[src/rtl/ptp_cfg_seq.sv]
// ptp_cfg_seq: PTP core init sequencer sharing the core register bus with a host port
module ptp_cfg_seq #(
    parameter logic [31:0] TSU_CFG_VAL   = 32'h0000_0001,
    parameter logic [31:0] TICK_INC_VAL  = 32'h1999_999a,
    parameter logic [31:0] NS_OFST_VAL   = 32'h1234_5678,
    parameter logic [47:0] SC_OFST_VAL   = 48'h3ccc_cccc_cccc,
    parameter logic [15:0] TMO_CYC       = 16'd1024,
    parameter logic [7:0]  TSU_BLK_ADDR  = 8'h01,
    parameter logic [7:0]  RTC_BLK_ADDR  = 8'h02,
    parameter logic [7:0]  TSU_CFG_ADDR  = 8'h00,
    parameter logic [7:0]  RTC_CTL_ADDR  = 8'h00,
    parameter logic [7:0]  TICK_INC_ADDR = 8'h04,
    parameter logic [7:0]  NS_OFST_ADDR  = 8'h08,
    parameter logic [7:0]  SC_OFST_ADDR0 = 8'h0c,
    parameter logic [7:0]  SC_OFST_ADDR1 = 8'h10
) (
    input  logic        bus2ip_clk,
    input  logic        bus2ip_rst,
    input  logic        start_i,
    input  logic        master_i,
    input  logic        host_req_i,
    input  logic        host_wr_i,
    input  logic [15:0] host_addr_i,
    input  logic [31:0] host_wdata_i,
    output logic        host_ack_o,
    output logic [31:0] host_rdata_o,
    output logic        reg_req_o,
    output logic        reg_wr_o,
    output logic [15:0] reg_addr_o,
    output logic [31:0] reg_wdata_o,
    input  logic        reg_ack_i,
    input  logic [31:0] reg_rdata_i,
    output logic        seq_busy_o,
    output logic        seq_done_o,
    output logic        seq_err_o
);
    typedef enum logic [2:0] {IDLE, ISSUE, WAIT, GAP, DONE, ERR} state_t;

    state_t      state_q, state_d;
    logic [2:0]  step_q, step_d;
    logic [15:0] tmo_q, tmo_d;
    logic        master_q, master_d, start_pend_q, start_pend_d, host_busy_q, host_busy_d;
    logic        reg_req_q, reg_req_d, reg_wr_q, reg_wr_d, host_ack_q, host_ack_d;
    logic [15:0] reg_addr_q, reg_addr_d;
    logic [31:0] reg_wdata_q, reg_wdata_d, host_rdata_q, host_rdata_d;
    logic        seq_done_q, seq_done_d, seq_err_q, seq_err_d;
    logic [15:0] step_addr;
    logic [31:0] step_data;
    logic        go, ack;
    logic [2:0]  last_step;

    assign go         = (start_i | start_pend_q) & ~host_busy_q;
    assign ack        = reg_ack_i & reg_req_q;
    assign last_step  = master_q ? 3'd5 : 3'd1;
    assign seq_busy_o = (state_q == ISSUE) || (state_q == WAIT) || (state_q == GAP);
    assign reg_req_o    = reg_req_q;
    assign reg_wr_o     = reg_wr_q;
    assign reg_addr_o   = reg_addr_q;
    assign reg_wdata_o  = reg_wdata_q;
    assign host_ack_o   = host_ack_q;
    assign host_rdata_o = host_rdata_q;
    assign seq_done_o   = seq_done_q;
    assign seq_err_o    = seq_err_q;

    // Address/data of the current init step
    always_comb begin
        step_addr = {RTC_BLK_ADDR, RTC_CTL_ADDR};
        step_data = 32'h0000_0001;
        case (step_q)
            3'd0: begin step_addr = {TSU_BLK_ADDR, TSU_CFG_ADDR};  step_data = TSU_CFG_VAL; end
            3'd1: begin step_addr = {RTC_BLK_ADDR, TICK_INC_ADDR}; step_data = TICK_INC_VAL; end
            3'd2: begin step_addr = {RTC_BLK_ADDR, NS_OFST_ADDR};  step_data = NS_OFST_VAL; end
            3'd3: begin step_addr = {RTC_BLK_ADDR, SC_OFST_ADDR0}; step_data = {16'h0000, SC_OFST_VAL[47:32]}; end
            3'd4: begin step_addr = {RTC_BLK_ADDR, SC_OFST_ADDR1}; step_data = SC_OFST_VAL[31:0]; end
            default: ;
        endcase
    end

    // Sequencer FSM plus host pass-through when the sequencer is not running
    always_comb begin
        state_d      = state_q;
        step_d       = step_q;
        tmo_d        = tmo_q;
        master_d     = master_q;
        start_pend_d = start_pend_q;
        host_busy_d  = host_busy_q;
        reg_req_d    = reg_req_q;
        reg_wr_d     = reg_wr_q;
        reg_addr_d   = reg_addr_q;
        reg_wdata_d  = reg_wdata_q;
        host_ack_d   = 1'b0;
        host_rdata_d = 32'h0;
        seq_done_d   = seq_done_q;
        seq_err_d    = seq_err_q;
        case (state_q)
            IDLE, DONE, ERR: begin
                if (start_i) master_d = master_i;
                if (start_i && host_busy_q) start_pend_d = 1'b1;
                if (go) begin
                    state_d      = ISSUE;
                    step_d       = 3'd0;
                    start_pend_d = 1'b0;
                    seq_done_d   = 1'b0;
                    seq_err_d    = 1'b0;
                end else if (host_busy_q) begin
                    if (ack) begin
                        reg_req_d    = 1'b0;
                        host_busy_d  = 1'b0;
                        host_ack_d   = 1'b1;
                        host_rdata_d = reg_wr_q ? 32'h0 : reg_rdata_i;
                    end
                end else if (host_req_i && !host_ack_q) begin
                    reg_req_d   = 1'b1;
                    reg_wr_d    = host_wr_i;
                    reg_addr_d  = host_addr_i;
                    reg_wdata_d = host_wdata_i;
                    host_busy_d = 1'b1;
                end
            end
            ISSUE: begin
                reg_req_d   = 1'b1;
                reg_wr_d    = 1'b1;
                reg_addr_d  = step_addr;
                reg_wdata_d = step_data;
                tmo_d       = 16'h0;
                state_d     = WAIT;
            end
            WAIT: begin
                if (ack) begin
                    reg_req_d = 1'b0;
                    state_d   = GAP;
                end else if (tmo_q == TMO_CYC - 16'd1) begin
                    reg_req_d = 1'b0;
                    seq_err_d = 1'b1;
                    state_d   = ERR;
                end else begin
                    tmo_d = tmo_q + 16'd1;
                end
            end
            GAP: begin
                if (step_q == last_step) begin
                    seq_done_d = 1'b1;
                    state_d    = DONE;
                end else begin
                    step_d  = step_q + 3'd1;
                    state_d = ISSUE;
                end
            end
            default: state_d = IDLE;
        endcase
    end

    // State and registered outputs; reset abandons any in-flight access
    always_ff @(posedge bus2ip_clk or posedge bus2ip_rst) begin
        if (bus2ip_rst) begin
            state_q      <= IDLE;
            step_q       <= 3'd0;
            tmo_q        <= 16'h0;
            master_q     <= 1'b0;
            start_pend_q <= 1'b0;
            host_busy_q  <= 1'b0;
            reg_req_q    <= 1'b0;
            reg_wr_q     <= 1'b0;
            reg_addr_q   <= 16'h0;
            reg_wdata_q  <= 32'h0;
            host_ack_q   <= 1'b0;
            host_rdata_q <= 32'h0;
            seq_done_q   <= 1'b0;
            seq_err_q    <= 1'b0;
        end else begin
            state_q      <= state_d;
            step_q       <= step_d;
            tmo_q        <= tmo_d;
            master_q     <= master_d;
            start_pend_q <= start_pend_d;
            host_busy_q  <= host_busy_d;
            reg_req_q    <= reg_req_d;
            reg_wr_q     <= reg_wr_d;
            reg_addr_q   <= reg_addr_d;
            reg_wdata_q  <= reg_wdata_d;
            host_ack_q   <= host_ack_d;
            host_rdata_q <= host_rdata_d;
            seq_done_q   <= seq_done_d;
            seq_err_q    <= seq_err_d;
        end
    end
endmodule

[config.mk]
export PLATFORM = asap7
export DESIGN_NAME = ptp_cfg_seq
export DESIGN_NICKNAME = d
export VERILOG_FILES = /design/src/rtl/ptp_cfg_seq.sv
export SDC_FILE = /design/constraint.sdc
export NUM_CORES = 1
export LEC_CHECK = 0
export BUFFER_PORTS_ARGS = -buffer_cell BUFx2_ASAP7_75t_R
export CORE_MARGIN = 1
export CORE_UTILIZATION = 54
export CORNER = WC
export DETAILED_ROUTE_END_ITERATION = 12
export PLACE_DENSITY = 0.79
export SLEW_MARGIN = 20
export SYNTH_ARGS = -nofsm -noshare
export SYNTH_HDL_FRONTEND = slang
export SYNTH_SLANG_ARGS = --single-unit
[constraint.sdc]
# times in ps, capacitances in fF
create_clock -name bus2ip_clk -period 810 [get_ports bus2ip_clk]
set_input_delay 243 -clock bus2ip_clk [delete_from_list [all_inputs] [get_ports bus2ip_clk]]
set_output_delay 243 -clock bus2ip_clk [all_outputs]
set_load 2 [all_outputs]
### Word-level counts from Yosys, hierarchy flattened

Index checks and enable logic that the tools add are counted.

* bits of input ports: 87
* word-level logic and storage cells: 121
* bits in registers: 110

* $add $sub $neg: 2
* bitwise logic cells: 5
* mux-type cells: 53
* equality and inequality tests: 23
* reduce and logical (&&, ||, !) cells: 24

Operator list (count)
* 32-bit two-way mux: 8
* 32-bit one-hot mux with 4 select lines: 1
* 16-bit two-way mux: 5
* 16-bit one-hot mux with 2 select lines: 2
* 32-bit one-hot mux with 2 select lines: 1
* 10-bit one-hot mux with 5 select lines: 1
* 1-bit two-way mux: 22
* 3-bit two-way mux: 7
* 16-bit by 1-bit adder with 16-bit output, second input constant: 1
* 16-bit by 10-bit equality test with 1-bit output, second input constant: 1
* 2-bit != test, second input constant: 7
* 3-bit by 2-bit equality test with 1-bit output, second input constant: 4
* 3-bit one-hot mux with 4 select lines: 1
* 2-bit nonzero test: 5
* 3-bit equality test, second input constant: 3
* 3-bit AND reduction: 3
* 2-bit AND reduction: 4
* 4-bit AND reduction: 2
* 3-bit by 1-bit equality test with 1-bit output, second input constant: 2
* 3-bit logical NOT: 2
* 3-bit != test, second input constant: 2
* 1-bit one-hot mux with 2 select lines: 3
* 3-bit one-hot mux with 2 select lines: 1
* 5-bit AND reduction: 1
* 13 further kinds: 18

### Logic depth before layout (Yosys ltp)

Gate-level depths: netlist of run 1.

* word-level depth: 6
* mapped depth: 8
* depth with buffers taken out: 5

### Worst setup path before layout of run 1

No wires, ideal clock.

* path kind: input -> register
* start point: input start_i
* end point: register reg_addr_q[0] (netlist: reg_addr_o[0])
* required time: 775.2 ps
* arrival time: 510.3 ps
* setup slack: 264.9 ps
* setup time: 34.8 ps
* stages: 7
* path through: INVx1 AND5x1 OA21x2 BUFx2 BUFx2 AND3x1 AO21x1

* cells in the longest elaborated chain, start to end: 4

RTL lines
* start, declared: RTL line 19 `input logic start_i,`
* 1-bit bitwise OR: RTL line 52 `assign go = (start_i | start_pend_q) & ~host_busy_q;`
* 1-bit AND: RTL line 52
* 2-bit != test (no line)
* 4-bit AND reduction (no line)
* end signal, assigned: RTL line 179 `reg_addr_q <= reg_addr_d;`
* end, declared: RTL line 44 `logic [15:0] reg_addr_q, reg_addr_d;`

Every way passes these cells.
A chain may end at the register's enable or synchronous reset.

### Final worst setup path of run 1

* start point: register state_q[0]
* end point: output seq_busy_o

* cells in the longest elaborated chain, start to end: 3
* elaborated cells on any way between the ends: 5
* those cells by class: eq/ne (3); reduce/logical (2)

RTL lines
* start, declared: RTL line 39 `state_t state_q, state_d;`
* start signal, assigned: RTL line 171 `state_q <= state_d;`
* 3-bit by 1-bit equality test with 1-bit output / 3-bit by 2-bit equality test with 1-bit output (equally long branches): RTL line 55 `assign seq_busy_o = (state_q == ISSUE) || (state_q == WAIT) || (state_q == GAP);`
* 1-bit logical OR: RTL line 55
* 1-bit logical OR (*): RTL line 55
* end, declared: RTL line 33 `output logic seq_busy_o,`

Mark *: on every way between the ends. The rest lies on a longest branch, timed or not.

==> results.txt, run 1 <==
----------------------------------------------------
[Pwr]
  Power Density ... 5510 nW/um^2
  Maximum ir drop on the vdd rail ... 1.63 mV
  Static leakage ... 953 nW

[Drt]
  Detailed-route wire length ... 1690 um
  Routed vias ... 5947
  Initial DRT Pass Iterations ... 3
  Antenna-violating nets left ... 0
  WL per Instance ... 1.86 um
  DRC violation total after the first TritonRoute iteration ... 127
  Via count normalized by instance count ... 6.56
  Drc violations ... 0

[Logic synthesis]
  Warnings from Yosys ... 1
  Mean Syn Cell Area ... 0.144 um^2
  Asr flop ratio synth ... 100%
  FF+latch count, synth ... 110
  Instance count of the mapped netlist ... 544
  Top flip-flop cell by instance count after synthesis ... DFFASRHQNx1
  Combined area of all synthesized cells ... 78.5 um^2
  Area fraction of the dominant cell type after synthesis ... 53.1%
  Most frequent cells after synthesis ... 110 x DFFASRHQNx1, 110 x INVx1, 51 x AND3x1
  Area contributors post-synth ... DFFASRHQNx1 53%, INVx1 6.1%, OA21x2 5.9%
  Number of distinct library cells after synthesis ... 34
  Cell taking the most area after synthesis ... DFFASRHQNx1
  Proportion of synthesized chip area in sequential cells ... 53.1%

[Cells and area]
  Number of antenna repair diodes ... 0
  Nets ... 900
  Layout filler cell count ... 748
  Layout cell share with drive strength beyond 1 ... 35.8%
  Area growth, synth to finish ... 27.0%

[Die]
  FP Rows ... 44
  Core Box Area ... 142 um^2
  Floorplan die height ... 14.1 um
  Full die area ... 197 um^2
  Overall die width ... 14.1 um
  Number of I/O pins ... 173
  Initial Util ... 55.1%

[Critical path]
  Capture point of the worst path ... seq_busy_o
  Highest cell delay on the worst timing path ... 134 ps
  Number of cells on the critical path ... 3
  Worst flop-to-flop path endpoint ... reg_wdata_o[0]$_DFFE_PP0P_
  Data required time of the worst path ... 567 ps
  Worst setup path startpoint ... state_q[0]$_DFFE_PP0P_
  Type of element capturing the critical path ... output port
  R2R cell count ... 6
  Worst endpoint data arrival time ... 381 ps
  Slowest library cell on the worst path ... DFFASRHQNx1
  Crit Path Class ... flip-flop to output port
  R2r setup slk ... 260 ps
  Largest delay contributor family on the critical path ... flip-flops
  Worst flop-to-flop path startpoint ... state_q[1]$_DFFE_PP0P_
  Cells along the critical path ... INVx1 > OA21x2 > BUFx2
  Count of buffer and inverter cells on the critical path ... 2
  Critical path fanouts, max ... 8
  Setup crit start kind ... flip-flop

[Place]
  Pre-CTS worst setup slack ... 170 ps
  Count of buffers from port buffering ... 172
  Weighted congestion reported at the end of routability-driven placement ... 0.563
  Detail Placement HPWL ... 1260 um

[Clock network]
  Gates resized, CTS repair ... 0
  Post-CTS Repair Setup Buffers ... 0
  H-tree levels ... 3
  Clock insertion delay at the later pin of the skew report ... 99 ps
  Register clock-pin slew on the reported worst setup and hold paths ... 50 ps
  Sink count of the clock tree ... 110
  Clock buffers created by TritonCTS ... 9
  CTS Buffer Depth ... 2
  Root Buffer Master ... BUFx4
  Hold buffers post-CTS ... 0
  CTS tree ... built

[Timing]
  Worst setup skew after layout ... 7.71 ps
  Worst slew margin ... 32.3%
  Setup TNS ... 0 ps
  Max-slew violations ... 0
  Unrepaired setup endpoints after global routing ... no
  Final Hold Fails ... 0
  Final worst-path cycle share ... 77.0%
  Final setup violation count ... 0
  Minimum period implied by the final worst setup slack ... 624 ps
  Tightest Pin Transition ... 217 ps
  Post-route worst setup slack ... 186 ps
  Max Clk Rate ... 1.60 GHz

[Flow run]
  Max-cap check violation count ... 0

[GRT]
  Total grt overflow ... 0
  Number of global-route vias before repair ... 5709
  Global-route wire length before repair ... 2700 um
  Total global routing track utilization ... 10.6%
  Pin count of the biggest net entering global routing ... 70

[Outcome]
  Outcome ... completed

[Worst hold path]
  Worst min-delay path class ... flip-flop to flip-flop

----------------------------------------------------
==> cells by family after synthesis <==
| family | Yosys count | share of synthesized area (%) |
|---|---|---|
| and+or+nand+nor | 145 | 16.9 |
| DFF | 110 | 53.1 |
| other | 1 | 0.0558 |
| AOI/OAI and AO/OA | 144 | 20.2 |
| xor gates and xnor gates | 2 | 0.409 |
| buffers and inverters | 142 | 9.31 |
==> cells in the final DEF, fill, tap and decap left out, types with 6 or more instances in the layout <==
cell	netlist	routed
BUFx2	27	175
DFFASRHQNx1	110	110
TIEHIx1	1	110
INVx1	110	109
AND3x1	51	51
OA21x2	45	45
AO21x1	35	35
AND2x2	23	23
OR3x1	21	21
OAI21x1	20	20
NAND2x1	17	17
OA211x2	9	9
AOI21x1	9	9
BUFx4	0	9
AOI22x1	8	8
AO22x1	8	8
OR2x2	7	7
AND4x1	6	6
AO221x1	6	6
==> state kept, by name (all words and copies together) (netlist names), 3 cells and up <==
signal        count
host_rdata_o     32
reg_addr_o       16
reg_wdata_o      32
state_q           3
step_q            3
tmo_q            16
==> per-layer routing <==
metal / vias to the layer above / global-route usage [%] / wire, um
M1: 2222 / - / -
M2: 3166 / 24.3 / 581
M3: 462 / 21.0 / 802
M4: 97 / 3.04 / 216
M5: 0 / 3.86 / 87
M6: 0 / 0 / 0
M7: - / 0 / 0
==> where the power goes <==
| part | switching [W] | total, W | internal [W] |
|---|---|---|---|
| Combinational | 0.000157 | 0.000301 | 0.000143 |
| Sequential | 0.0000236 | 0.000180 | 0.000156 |
| Clock | 0.0000437 | 0.0000677 | 0.0000240 |
| Total | 0.000225 | 0.000549 | 0.000323 |
==> worst min-delay path by stage <==
| stage | startpoint | end | cells past startpoint | slack, ps |
|---|---|---|---|---|
| finish | reg_wdata_o[0]$_DFFE_PP0P_ | reg_wdata_o[0]$_DFFE_PP0P_ | 1 | 83 |
| global route | reg_wdata_o[0]$_DFFE_PP0P_ | reg_wdata_o[0]$_DFFE_PP0P_ | 1 | 86 |
| CTS | reg_req_o$_DFFE_PP0P_ | reg_req_o$_DFFE_PP0P_ | 1 | 83 |
| detailed placement | reg_req_o$_DFFE_PP0P_ | reg_req_o$_DFFE_PP0P_ | 1 | 85 |
| global placement | reg_req_o$_DFFE_PP0P_ | reg_req_o$_DFFE_PP0P_ | 1 | 84 |
| floorplan | reg_wdata_o[4]$_DFFE_PP0P_ | reg_wdata_o[4]$_DFFE_PP0P_ | 1 | 80 |
==> cell type report <==
type / instances / area, um^2 / share of cell area, %
multi-input cells: 291 / 29.4 / 29.5
inverters: 110 / 4.86 / 4.87
well taps: 88 / 2.57 / 2.58
flip-flops and latches: 110 / 41.7 / 41.9
tie cells: 110 / 4.81 / 4.83
clock buffers: 10 / 1.12 / 1.13
repair buffers: 181 / 14.1 / 14.2
clock inverters: 6 / 1.05 / 1.05
==> stage by stage <==
stage / utilization (%) / cells / hold slack (ps) / power [W] / cell area, um^2
after detailed placement: 67.7 / 886 / 84.5 / 0.000478 / 96.4
after global placement: 67.7 / 886 / 83.6 / 0.000473 / 96.4
final: 69.9 / 906 / 82.6 / 0.000549 / 99.6
after global routing: 69.9 / 906 / 85.9 / 0.000571 / 99.6
after CTS: 69.2 / 902 / 83.4 / 0.000544 / 98.6
after floorplan: - / 653 / 80.5 / 0.000422 / 83.2
Note: power is estimated with default switching activity, not from simulation.
==> run 2: changes to the inputs <==
clock period = 621 ps   (was 810 ps; I/O delays follow)
==> run 2 against run 1 <==
Critical endpoint unchanged. Hold slack gained 0.89 ps. First-iteration DRC count rose by 37%. Total power increased by 29%. Sequential power up 30%.
==> results.txt, run 2 (synthesized netlist as in run 1, its figures left out) <==
----------------------------------------------------
[Outcome]
  Outcome ... completed

[Timing]
  Max-slew violations ... 0
  Final worst-path cycle share ... 91.0%
  Final setup violation count ... 0
  Post-route worst setup slack ... 55.7 ps
  Unrepaired setup endpoints after global routing ... no
  Minimum period implied by the final worst setup slack ... 565 ps
  Final Hold Fails ... 0
  Setup TNS ... 0 ps
  Max Clk Rate ... 1.77 GHz
  Tightest Pin Transition ... 224 ps
  Worst slew margin ... 29.9%
  Worst setup skew after layout ... 7.62 ps

[Die]
  Floorplan die height ... 14.1 um
  Number of I/O pins ... 173
  Full die area ... 197 um^2
  Core Box Area ... 142 um^2
  Initial Util ... 55.1%
  FP Rows ... 44
  Overall die width ... 14.1 um

[Worst hold path]
  Worst min-delay path class ... flip-flop to flip-flop

[Clock network]
  H-tree levels ... 3
  Clock insertion delay at the later pin of the skew report ... 98 ps
  Root Buffer Master ... BUFx4
  CTS Buffer Depth ... 2
  Sink count of the clock tree ... 110
  Clock buffers created by TritonCTS ... 9
  Hold buffers post-CTS ... 0
  Register clock-pin slew on the reported worst setup and hold paths ... 46 ps
  CTS tree ... built
  Post-CTS Repair Setup Buffers ... 0
  Gates resized, CTS repair ... 0

[GRT]
  M3 Use GR ... 21.1%
  Number of global-route vias before repair ... 5529
  Total grt overflow ... 0
  Global routing usage on M4 ... 3.28%
  Layer carrying the most global-route usage ... M2
  Total global routing track utilization ... 10.6%
  Global-route wire length before repair ... 2690 um
  Global-route track usage on M2 ... 23.6%
  Pin count of the biggest net entering global routing ... 61

[Drt]
  Antenna-violating nets left ... 0
  Initial DRT Pass Iterations ... 4
  Via count normalized by instance count ... 6.62
  WL per Instance ... 1.89 um
  Wire length the detailed router placed on M2 ... 567 um
  DRC violation total after the first TritonRoute iteration ... 174
  Routed vias ... 6001
  Drc violations ... 0
  Detailed-route wire length ... 1710 um
  M4 layer wire length in the routed design ... 223 um
  Length of routed M3 wiring ... 820 um

[Flow run]
  Max-cap check violation count ... 0

[Cells and area]
  Area growth, synth to finish ... 25.5%
  Layout cell share with drive strength beyond 1 ... 35.8%
  Nets ... 900
  Most used cells in the layout excluding fill and tap cells ... 174 x BUFx2, 110 x DFFASRHQNx1, 110 x TIEHIx1, 109 x INVx1, 51 x AND3x1
  Most common cell after layout, fill and taps aside ... BUFx2
  Number of antenna repair diodes ... 0

[Pwr]
  Maximum ir drop on the vdd rail ... 2.60 mV
  Static leakage ... 934 nW
  Power Density ... 7180 nW/um^2
  Overall Power ... 0.000706 W

[Critical path]
  Worst endpoint data arrival time ... 379 ps
  Type of element capturing the critical path ... output port
  Critical path fanouts, max ... 8
  Crit Path Class ... flip-flop to output port
  Setup crit start kind ... flip-flop
  Data required time of the worst path ... 435 ps

[Place]
  Weighted congestion reported at the end of routability-driven placement ... 0.553
  Detail Placement HPWL ... 1320 um
  Pre-CTS worst setup slack ... 73.0 ps
  Count of buffers from port buffering ... 172

----------------------------------------------------
==> run 2: through the flow <==
stage | cells | instance area (um^2) | utilization (%) | hold slack, ps
2_1_floorplan | 653 | 83.2 | - | 80.5
3_5_place_dp | 890 | 96.8 | 68.0 | 84.0
3_3_place_gp | 890 | 96.8 | 68.0 | 83.2
6_report | 906 | 98.4 | 69.1 | 83.5
5_1_grt | 906 | 98.4 | 69.1 | 85.9
4_1_cts | 906 | 98.4 | 69.1 | 83.6
==> run 2: worst paths after layout <==
path | start | end | slack, ps | depth (start not counted)
worst max-delay path | state_q[0]$_DFFE_PP0P_ | seq_busy_o | 56 | 3
worst min-delay path | reg_wdata_o[9]$_DFFE_PP0P_ | reg_wdata_o[9]$_DFFE_PP0P_ | 83 | 1
worst max register to register | tmo_q[1]$_DFFE_PP0P_ | tmo_q[14]$_DFFE_PP0P_ | 104 | 5
worst min register to register | reg_wdata_o[9]$_DFFE_PP0P_ | reg_wdata_o[9]$_DFFE_PP0P_ | 83 | 1
max in group asynchronous | bus2ip_rst | reg_wdata_o[15]$_DFFE_PP0P_ | 322 | 3
min in group asynchronous | bus2ip_rst | host_rdata_o[28]$_DFF_PP0_ | 125 | 2
==> run 2: per-layer routing <==
layer,vias to the layer above,share of wire (%)
M7,-,0
M6,0,0
M5,0,5.8
M4,109,13
M3,449,48
M2,3221,33
M1,2222,-
==> run 2: critical path, cell delays in order, from the launching register on <==
cell and delay, ps:
DFFASRHQNx1 134, INVx1 65, OA21x2 49, BUFx2 32
==> run 2: layout make-up <==
cell class,count,area (um^2)
Clock inverter,6,0.539
Multi-Input combinational cell,291,29.4
Inverter,110,4.86
Timing Repair Buffer,181,13.4
Clock buffer,10,1.12
Fill cell,765,44.0
Tap cell,88,2.57
Tie cell,110,4.81
Sequential cell,110,41.7
==> run 2: report_power, final <==
| part | internal [W] | switching (W) |
|---|---|---|
| Clock | 0.0000302 | 0.0000541 |
| Combinational | 0.000183 | 0.000205 |
| Sequential | 0.000203 | 0.0000302 |
==> run 3: changes to the inputs <==
RECOVER_POWER = 100   (was default)
clock period = 640 ps   (was 621 ps; I/O delays follow)
==> run 3 against run 2 <==
The flow now finishes with violations (capacitance limit, slew limit). Critical path depth did not move. Global-route usage fell by 0.093 points. Critical endpoint is now reg_wdata_o[30]$_DFFE_PP0P_. Largest power group unchanged. Count of clock-buffer cells in the layout grew 3. Via count rose by 0.57%. Design area up 0.15%. Cell count grew 0.22%. Sequential share of layout area down 0.063 points. Utilization up 0.10 points.
==> results.txt, run 3 (synthesized netlist as in run 1, its figures left out) <==
----------------------------------------------------
[Outcome]
  Outcome ... complete, but fails checks
  Violations in the final reports ... capacitance limit, slew limit

[Timing]
  Final worst-path cycle share ... 91.5%
  Worst slew margin ... -128%
  Max Clk Rate ... 1.71 GHz
  Worst setup skew after layout ... 7.32 ps
  Max-slew violations ... 56
  Tightest Pin Transition ... 730 ps
  Final Hold Fails ... 0
  Post-route worst setup slack ... 54.4 ps
  Minimum period implied by the final worst setup slack ... 586 ps
  Final setup violation count ... 0
  Unrepaired setup endpoints after global routing ... no
  Setup TNS ... 0 ps

[GRT]
  Total grt overflow ... 0
  Global-route wire length before repair ... 2650 um
  Number of global-route vias before repair ... 5519
  Total global routing track utilization ... 10.5%
  Pin count of the biggest net entering global routing ... 56

[Pwr]
  Int Pwr ... 0.000412 W
  Power Density ... 7040 nW/um^2
  Clock power frac ... 12.7%
  Gate power share ... 54.7%
  Maximum ir drop on the vdd rail ... 2.70 mV
  Overall Power ... 0.000694 W
  Switching share of power ... 40.4%
  Reg power frac ... 32.6%
  Switching power of the nets ... 0.000280 W
  Static leakage ... 935 nW

[Drt]
  Via count normalized by instance count ... 6.65
  Drc violations ... 0
  WL per Instance ... 1.87 um
  Initial DRT Pass Iterations ... 4
  Antenna-violating nets left ... 0
  DRC violation total after the first TritonRoute iteration ... 164
  Routed vias ... 6035
  Detailed-route wire length ... 1700 um

[Critical path]
  Critical path fanouts, max ... 55
  Worst flop-to-flop path startpoint ... tmo_q[0]$_DFFE_PP0P_
  Highest cell delay on the worst timing path ... 297 ps
  Slowest library cell on the worst path ... INVx1
  Setup crit start kind ... input port
  Worst endpoint data arrival time ... 710 ps
  Data required time of the worst path ... 764 ps
  Worst flop-to-flop path endpoint ... tmo_q[15]$_DFFE_PP0P_
  R2R cell count ... 5
  Type of element capturing the critical path ... asynchronous set/reset pin
  R2r setup slk ... 75 ps
  Crit Path Class ... input port to asynchronous set/reset pin
  Cells along the critical path ... BUFx2 > INVx1 > BUFx6f

[Die]
  Core Box Area ... 142 um^2
  FP Rows ... 44
  Floorplan die height ... 14.1 um
  Initial Util ... 55.1%
  Full die area ... 197 um^2
  Number of I/O pins ... 173
  Overall die width ... 14.1 um

[Place]
  Detail Placement HPWL ... 1310 um
  Pre-CTS worst setup slack ... 49.1 ps
  Count of buffers from port buffering ... 172
  Cell area after placement ... 96.9 um^2
  Weighted congestion reported at the end of routability-driven placement ... 0.553

[Clock network]
  H-tree levels ... 3
  Hold buffers post-CTS ... 0
  Post-CTS Repair Setup Buffers ... 0
  Clock buffers created by TritonCTS ... 9
  Clock insertion delay at the later pin of the skew report ... 97 ps
  Register clock-pin slew on the reported worst setup and hold paths ... 42 ps
  CTS tree ... built
  Sink count of the clock tree ... 110
  Gates resized, CTS repair ... 0
  Root Buffer Master ... BUFx4
  CTS Buffer Depth ... 2

[Cells and area]
  Multi-input combinational cell area ... 29.3 um^2
  Layout filler cell count ... 752
  Nets ... 902
  Register area ... 41.7 um^2
  Most common cell after layout, fill and taps aside ... BUFx2
  Final design instance area without fill ... 98.6 um^2
  Number of antenna repair diodes ... 0
  Most used cells in the layout excluding fill and tap cells ... 180 x BUFx2, 110 x INVx1, 110 x DFFASRHQNx1, 110 x TIEHIx1, 51 x AND3x1
  Layout cell share with drive strength beyond 1 ... 35.5%
  Area growth, synth to finish ... 25.7%

[Worst hold path]
  Min-Delay Startpoint ... reg_wdata_o[15]$_DFFE_PP0P_
  End point of the most critical hold path ... reg_wdata_o[15]$_DFFE_PP0P_
  Number of cells on the worst hold path ... 1
  Worst min-delay path class ... flip-flop to flip-flop

[Flow run]
  Max-cap check violation count ... 1

----------------------------------------------------
## run 3: per-stage QoR
stage          cells  utilization (%)  hold WS, ps
2_1_floorplan    653                -         80.5
3_3_place_gp     892             68.0         83.4
3_5_place_dp     892             68.0         85.0
4_1_cts          908             69.3         84.1
5_1_grt          908             69.2         87.7
6_report         908             69.2         83.1
## run 3: cell type report
type	instances	area share (%)
flip-flops and latches	110	42.3
well taps	88	2.60
multi-input cells	291	29.7
inverters	110	4.88
repair buffers	183	13.7
tie cells	110	4.88
clock inverters	3	0.296
clock buffers	13	1.60
## run 3: how the worst max path moves through the flow
stage / start / end / slack (ps) / cells past startpoint
6_report: bus2ip_rst / reg_wdata_o[30]$_DFFE_PP0P_ / 54 / 3
5_1_grt: bus2ip_rst / reg_wdata_o[30]$_DFFE_PP0P_ / 35 / 3
4_1_cts: state_q[0]$_DFFE_PP0P_ / seq_busy_o / 68 / 3
3_5_place_dp: start_i / reg_wdata_o[7]$_DFFE_PP0P_ / 49 / 6
3_3_place_gp: start_i / reg_wdata_o[10]$_DFFE_PP0P_ / 59 / 6
2_1_floorplan: start_i / reg_addr_o[0]$_DFFE_PP0P_ / 146 / 7
## run 3: per-layer routing
metal | vias up | GRT usage, % | wire length, um | share of wire, %
M1 | 2226 | - | - | -
M2 | 3263 | 23.8 | 563 | 33
M3 | 440 | 20.9 | 813 | 48
M4 | 106 | 3.20 | 230 | 14
M5 | 0 | 3.86 | 90 | 5.3
M6 | 0 | 0 | 0 | 0
M7 | - | 0 | 0 | 0
## run 3: power groups by stage
stage                      clock, W  sequential, W  combinational [W]
after floorplan                   0       0.000223           0.000311
after global placement            0       0.000229           0.000372
after detailed placement          0       0.000230           0.000378
final                     0.0000883       0.000226           0.000379
after global routing      0.0000941       0.000229           0.000398
after CTS                 0.0000892       0.000226           0.000379
## run 3: worst max-delay path: cells and delay by family
kind / cells / cell delay, ps
buf+inv: 3 / 470
